### config.mk
export PLATFORM = ihp-sg13g2
export DESIGN_NAME = gpr_mp
export DESIGN_NICKNAME = d
export VERILOG_FILES = /design/src/rtl/gpr_pkg.sv /design/src/rtl/gpr_scoreboard.sv /design/src/rtl/gpr_mp.sv
export SDC_FILE = /design/constraint.sdc
export NUM_CORES = 2
export LEC_CHECK = 0
export BUFFER_PORTS_ARGS = -buffer_cell sg13g2_buf_2
export CAP_MARGIN = 15
export CORE_UTILIZATION = 56
export CTS_BUF_LIST = sg13g2_buf_16
export CTS_CLUSTER_DIAMETER = 50
export DETAILED_ROUTE_END_ITERATION = 12
export PLACE_DENSITY = 0.81
export RECOVER_POWER = 100
export SYNTH_ARGS = -nofsm -noshare
export SYNTH_HDL_FRONTEND = slang
export SYNTH_SLANG_ARGS = --single-unit
### constraint.sdc
create_clock -name clk -period 31.2 [get_ports clk]
set_input_delay 3.12 -clock clk [delete_from_list [all_inputs] [get_ports clk]]
set_output_delay 3.12 -clock clk [all_outputs]
set_load 0.03 [all_outputs]
### src/rtl/gpr_pkg.sv
// Shared constants and types for the multi-ported general-purpose register file.
package gpr_pkg;

    localparam int DW_DEF       = 32;
    localparam int AW_DEF       = 5;
    localparam int REG_ZERO     = 0;
    localparam int FLAG_REG_DEF = 30;

    typedef logic [AW_DEF-1:0] regAddr_t;
    typedef logic [DW_DEF-1:0] regData_t;

endpackage

### src/rtl/gpr_scoreboard.sv
// Pending late-write scoreboard: one busy bit per register plus a registered popcount.
module gpr_scoreboard
    import gpr_pkg::*;
#(
    parameter int AW = AW_DEF
) (
    input  logic                clk,
    input  logic                rst,
    input  logic                issueEn,
    input  logic [AW-1:0]       issueAddr,
    input  logic                retireEn,
    input  logic [AW-1:0]       retireAddr,
    output logic [2**AW-1:0]    busy,
    output logic [AW:0]         busyCnt
);

    localparam logic [AW-1:0] zeroAddr = AW'(REG_ZERO);

    logic [2**AW-1:0] busyNext;
    logic [AW:0]      cntNext;

    // Issue is applied after retire so a same-cycle issue to the retiring register keeps it busy.
    always_comb begin
        busyNext = busy;
        if (retireEn) begin
            busyNext[retireAddr] = 1'b0;
        end
        if (issueEn && issueAddr != zeroAddr) begin
            busyNext[issueAddr] = 1'b1;
        end
    end

    always_comb begin
        cntNext = '0;
        for (int i = 0; i < 2**AW; i++) begin
            cntNext = cntNext + (AW+1)'(busyNext[i]);
        end
    end

    always_ff @(posedge clk or posedge rst) begin
        if (rst) begin
            busy    <= '0;
            busyCnt <= '0;
        end else begin
            busy    <= busyNext;
            busyCnt <= cntNext;
        end
    end

endmodule

### src/rtl/gpr_mp.sv
// Two-read / two-write register file with an overflow-flag write path and
// optional same-cycle forwarding. Every enable is accepted the cycle it is high.
module gpr_mp
    import gpr_pkg::*;
#(
    parameter int DW       = DW_DEF,
    parameter int AW       = AW_DEF,
    parameter int FLAG_REG = FLAG_REG_DEF,
    parameter int BYPASS   = 1
) (
    input  logic            clk,
    input  logic            rst,
    input  logic [AW-1:0]   ra_addr,
    input  logic [AW-1:0]   rb_addr,
    output logic [DW-1:0]   ra_data,
    output logic [DW-1:0]   rb_data,
    output logic            ra_busy,
    output logic            rb_busy,
    input  logic            we0,
    input  logic [AW-1:0]   waddr0,
    input  logic [DW-1:0]   wdata0,
    input  logic            we1,
    input  logic [AW-1:0]   waddr1,
    input  logic [DW-1:0]   wdata1,
    input  logic            issue_en,
    input  logic [AW-1:0]   issue_addr,
    input  logic            ovf_en,
    input  logic            ovf,
    output logic [AW:0]     busy_cnt
);

    localparam logic [AW-1:0] zeroAddr = AW'(REG_ZERO);
    localparam logic [AW-1:0] flagAddr = AW'(FLAG_REG);

    logic [DW-1:0]    regs [2**AW];
    logic [2**AW-1:0] busy;
    logic [DW-1:0]    flagWord;
    logic [AW-1:0]    rdAddr [2];
    logic [DW-1:0]    rdData [2];
    logic             rdBusy [2];

    assign flagWord = {{(DW-1){1'b0}}, ovf};

    gpr_scoreboard #(.AW(AW)) u_scoreboard (
        .clk        (clk),
        .rst        (rst),
        .issueEn    (issue_en),
        .issueAddr  (issue_addr),
        .retireEn   (we1),
        .retireAddr (waddr1),
        .busy       (busy),
        .busyCnt    (busy_cnt)
    );

    // Later non-blocking assignments win, giving flag > W1 > W0 on a shared address.
    always_ff @(posedge clk or posedge rst) begin
        if (rst) begin
            for (int i = 0; i < 2**AW; i++) begin
                regs[i] <= '0;
            end
        end else begin
            if (we0 && waddr0 != zeroAddr) begin
                regs[waddr0] <= wdata0;
            end
            if (we1 && waddr1 != zeroAddr) begin
                regs[waddr1] <= wdata1;
            end
            if (ovf_en && flagAddr != zeroAddr) begin
                regs[flagAddr] <= flagWord;
            end
        end
    end

    assign rdAddr[0] = ra_addr;
    assign rdAddr[1] = rb_addr;

    always_comb begin
        for (int p = 0; p < 2; p++) begin
            rdData[p] = regs[rdAddr[p]];
            rdBusy[p] = busy[rdAddr[p]];
            if (BYPASS != 0) begin
                if (we0 && waddr0 == rdAddr[p]) begin
                    rdData[p] = wdata0;
                end
                if (we1 && waddr1 == rdAddr[p]) begin
                    rdData[p] = wdata1;
                    rdBusy[p] = 1'b0;
                end
                if (ovf_en && flagAddr == rdAddr[p]) begin
                    rdData[p] = flagWord;
                end
            end
            if (rdAddr[p] == zeroAddr) begin
                rdData[p] = '0;
                rdBusy[p] = 1'b0;
            end
        end
    end

    assign ra_data = rdData[0];
    assign rb_data = rdData[1];
    assign ra_busy = rdBusy[0];
    assign rb_busy = rdBusy[1];

endmodule
After elaboration in Yosys (flattened, before gate mapping)
Index checks and enable logic that the tools add are counted.

cells by class
  equality and inequality tests = 6
  muxes and demuxes = 37
  bitwise gates (word level) = 7
  order comparisons = 12
  add/sub/neg operators = 31
  reduce and logical (&&, ||, !) cells = 18

operator list
  cell                                                                                 number
  1024-bit bitwise mux                                                                 2
  1024-bit two-way mux                                                                 2
  32-bit two-way mux                                                                   17
  32-bit binary-select mux with 5-bit select                                           2
  32-bit demux with 5-bit select                                                       2
  6-bit by 1-bit adder with 6-bit output                                               30
  32-bit bitwise AND                                                                   1
  32-bit inverter                                                                      1
  32-bit bitwise OR                                                                    1
  6-bit greater-or-equal comparator, second input constant                             4
  5-bit by 6-bit < comparator with 1-bit output, second input constant                 4
  5-bit inverter with 6-bit output                                                     4
  5-bit equality test                                                                  4
  5-bit nonzero test                                                                   3
  1-bit logical AND                                                                    13
  6-bit by 1-bit < comparator with 1-bit output, second input constant                 2
  1-bit binary-select mux with 5-bit select                                            2
  1-bit demux with 5-bit select                                                        2
  5-bit equality test, first input constant                                            2
  5-bit by 1-bit greater-or-equal comparator with 1-bit output, second input constant  2
  5-bit logical NOT                                                                    2
  1-bit two-way mux                                                                    8
  1-bit by 1-bit adder with 2-bit output                                               1

storage, ports and cells
  output and inout port bits = 72
  bits of input ports = 96
  register bits after elaboration = 1062
  logic and storage cells = 145

Logic depth before layout (Yosys ltp)
  depth after elaboration = 40
  mapped depth = 25
  gate-level depth less buffers = 17

Cells and area by module
A second synthesis with hierarchy kept.

second synthesis, totals
  cell total of the unflattened synthesis = 7745
  area, all modules = 133784.4 µm²

modules (own cells, without submodules)
  module          instances  area each (µm²)  cells each
  gpr_mp          1          127619.4         7297
  gpr_scoreboard  1          6165.0           448

Worst setup path after synthesis
No wires, ideal clock.

  path kind = input to output
  from = input rb_addr[0]
  to = output rb_data[10]
  arrival = 5096 ps
  cell stages on the path = 11
  setup slack = 22984 ps
  data required time = 28080 ps
  cells stage by stage = buf_1 > buf_1 > buf_1 > buf_1 > xnor2_1 > nand4_1 > nor3_1 > buf_1 > buf_1 > a21oi_1 > nor2_1

on the way
  word-level cells in the longest chain between the ends = 8

ends and longest elaborated chain
  what                                                    line          source
  start: declaration                                      gpr_mp.sv:14  input logic [AW-1:0] rb_addr,
  5-bit inverter with 6-bit output (not written as such)  gpr_mp.sv:79  rdData[p] = regs[rdAddr[p]];
  32-bit binary-select mux with 5-bit select              gpr_mp.sv:79
  32-bit two-way mux (not written as such) (2 in series)  gpr_mp.sv:79
  32-bit two-way mux                                      gpr_mp.sv:82  if (we0 && waddr0 == rdAddr[p]) begin
  32-bit two-way mux                                      gpr_mp.sv:85  if (we1 && waddr1 == rdAddr[p]) begin
  32-bit two-way mux                                      gpr_mp.sv:89  if (ovf_en && flagAddr == rdAddr[p]) begin
  32-bit two-way mux (*)                                  gpr_mp.sv:93  if (rdAddr[p] == zeroAddr) begin
  end: declaration                                        gpr_mp.sv:16  output logic [DW-1:0] rb_data,

Every way passes the cells marked *; elsewhere a longest branch is shown, timed or not. The select of a mux whose other input is x is not followed.

Final worst setup path
  from = input rb_addr[2]
  to = output rb_busy

on the way
  word-level cells in the longest chain between the ends = 4

ends and longest elaborated chain
  what                                                                                     line                        source
  1-bit binary-select mux with 5-bit select / 5-bit equality test (equally long branches)  gpr_mp.sv:80, gpr_mp.sv:85
  1-bit two-way mux (not written as such) / 1-bit logical AND (equally long branches)      gpr_mp.sv:80, gpr_mp.sv:85
  1-bit two-way mux                                                                        gpr_mp.sv:85
  1-bit two-way mux (*)                                                                    gpr_mp.sv:93
  end: declaration                                                                         gpr_mp.sv:18                output logic rb_busy,

Marks and branches as above.

==> out/qor.yml <==
clocking:
  cts_tree: "done"
  cts-htree-levels: 5
  cts_buffers: 215
  clk_latency_ns: 0.41
  hold_buffers: 0
  cts_num_sinks: 1030
  max-clock-path-buffers: 4
  clk_pin_slew_worst_paths_ns: 0.02
  postCtsResizedCells: 0
  cts_setup_buffers: 0
  cts_root_buf: "buf_16"
setup_path:
  ff2ff_setup_slack_ns: 28.23
  cp.required_ns: 28.08
  crit_start: "rb_addr[2]"
  r2r_cells: 15
  reg2reg_to: "u_scoreboard.busyCnt[4]"
  critical_path_class: "primary input to primary output"
  arrival_ns: 6.71
  crit_path_start_kind: "primary input"
  crit_end: "rb_busy"
  end_kind: "primary output"
  r2r-start: "u_scoreboard.busy[1]"
  cp_max_fo: 8
synth:
  synth_seq_cells: 1030
  seq_area_frac_synth_pct: 39.90
  synth-main-ff-cell: "dfrbpq_1"
  synth_fp_nets: 7917
  synth-warning-count: 1
  ys_types: 38
  netlist_area_sq_um: 126500
  syn_avg_cell_area_sq_um: 16.17
  synthCells: 7821
route:
  ant_nets: 0
  drtIter0Drc: 7091
  vias_per_cell: 7.842
  vias: 67840
  dr.pass1.iters: 5
  avgRoutedWirePerCell_um: 41.34
  finalWirelength_um: 357600
  drc: 0
min_path:
  hold_start: "regs[902]"
  worstHoldPathType: "flop to flop"
finish:
  finalNetCount: 8629
  layout-drive-gt1-share_pct: 4.535
  area_growth_pct: 11.62
timing:
  min_period_over_period_pct: 31.51
  worst_pin_slew_ns: 1.515
  hold_viol: 0
  drv_fanout: 2
  period_needed_ns: 9.833
  tns_ns: 0
  setup_viol: 0
  grt_setup_unrepaired: "no"
  slew-limit-headroom_pct: 39.57
  maxSlewViolCount: 0
  fmax_ghz: 0.1017
  hold-worst-slack_ns: 0.3538
  finClkSkew_ns: 0.003088
grt:
  grt_pass1_wl_um: 516500
  track_usage_pct: 17.11
  grt_pass1_vias: 62380
  antenna_found_initial: 3
  grt_overflow: 0
  grt_start_max_net_pins: 17
outcome:
  status: "finished, violations left"
  violations: "max-fanout violations"
placement:
  gp_congestion: 0.5458
  io_buffers: 167
  dpl.hpwl_um: 270700
floorplanning:
  taps: 0
  rows: 125
  num_io_pins: 168
  die_w_um: 510.2
  fp.coreArea_sq_um: 224300
  initial_core_util_pct: 56.39
  fp.dieH_um: 510.2
  die-area_sq_um: 260300
job:
  max_cap_viol_count: 0
power_and_ir_drop:
  vdd_drop_max_v: 0.001444
  powerDensity_nw_per_um2: 36.67
  p_leak_nw: 6243
==> cell usage in the layout, fill, tap and decap left out, types with 226 or more instances in the layout <==
cell type | netlist | final
buf_16 | 1 | 233
nor2_1 | 669 | 670
mux2_1 | 226 | 226
nand2_1 | 758 | 759
a21oi_1 | 1365 | 1365
o21ai_1 | 773 | 773
buf_1 | 979 | 1439
nor2b_1 | 907 | 911
mux4_1 | 549 | 549
dfrbpq_1 | 1030 | 1030
==> per-layer routing <==
metal | part of all wire (%) | global-route usage [%] | routed length [um] | vias up
Metal1 | - | - | - | 30150
Metal2 | 44 | 40.63 | 157400 | 32160
Metal3 | 42 | 26.06 | 151400 | 5336
Metal4 | 13 | 3.221 | 46860 | 187
Metal5 | 0.55 | 0.08619 | 1962 | -
==> power breakdown <==
group          switching, W  internal (W)
sequential         0.000172       0.00222
combinational      0.000576      0.000588
clock              0.000515       0.00110
total               0.00126       0.00391
==> worst min-delay path by stage <==
stage	endpoint	slack [ns]	cells past startpoint
floorplan	regs[896]	0.32	2
global placement	regs[901]	0.33	2
detailed placement	regs[902]	0.34	2
CTS	regs[902]	0.35	2
global route	regs[903]	0.38	2
finish	regs[902]	0.35	2
==> layout make-up <==
| cell class | count | area, sq um |
|---|---|---|
| antenna | 6 | 32.66 |
| timing repair buffer | 1527 | 11240 |
| multi-input combinational | 5676 | 67680 |
| sequential | 1030 | 50460 |
| clock inverter | 95 | 745.7 |
| inverter | 83 | 451.8 |
| fill | 10540 | 83130 |
| clock buffer | 233 | 10570 |
==> worst max-delay path, cell delays in order <==
cell     delay, ns
buf_1         0.22
buf_1         0.33
buf_1         0.30
buf_1         0.25
buf_1         0.28
buf_1         0.27
buf_1         0.32
buf_1         0.25
buf_1         0.20
buf_1         0.22
mux4_1        0.20
nor2b_1       0.10
a21oi_1       0.05
mux4_1        0.23
nor3_1        0.16
buf_1         0.20
==> flip-flops by register name, summed over array words and instances, names as in the netlist <==
signal / count
u_scoreboard.busyCnt: 6
regs: 992
u_scoreboard.busy: 32
==> cell families after synthesis <==
kind of cell    count (synthesis)  synth area share (%)
simple gates                 2569                 16.49
compound gates               2258                 16.42
buf+inv                      1115                 6.569
flops                        1030                 39.90
mux                           775                 19.78
xor+xnor                       74                0.8493
==> Yosys cell counts (9+ instances only) <==
cell type | number | share of area [%]
xnor2_1 | 55 | 0.63
inv_1 | 83 | 0.36
xor2_1 | 19 | 0.22
mux4_1 | 549 | 17
nand2_1 | 758 | 4.3
and2_1 | 21 | 0.15
buf_2 | 29 | 0.21
a22oi_1 | 98 | 0.84
nor2_1 | 669 | 3.8
mux2_1 | 226 | 3.2
dfrbpq_1 | 1030 | 40
nand2b_1 | 73 | 0.52
a21oi_1 | 1365 | 9.8
o21ai_1 | 773 | 5.5
nand3_1 | 33 | 0.24
buf_8 | 12 | 0.22
nor3_1 | 60 | 0.43
buf_4 | 11 | 0.13
buf_1 | 979 | 5.6
nor2b_1 | 907 | 6.5
a221oi_1 | 10 | 0.11
a21o_1 | 9 | 0.090
==> through the flow <==
stage	setup slack (ns)	cells	instance area, sq um	power (W)	utilization (%)
2_1_floorplan	10.63	7821	126500	0.003423	-
3_3_place_gp	21.51	8316	130000	0.003472	57.96
3_5_place_dp	21.55	8316	130000	0.003523	57.96
4_1_cts	21.52	8644	141300	0.005143	63.00
5_1_grt	21.13	8650	141200	0.005328	62.94
6_report	21.37	8650	141200	0.005177	62.94
Note: power is estimated with default switching activity, not from simulation.
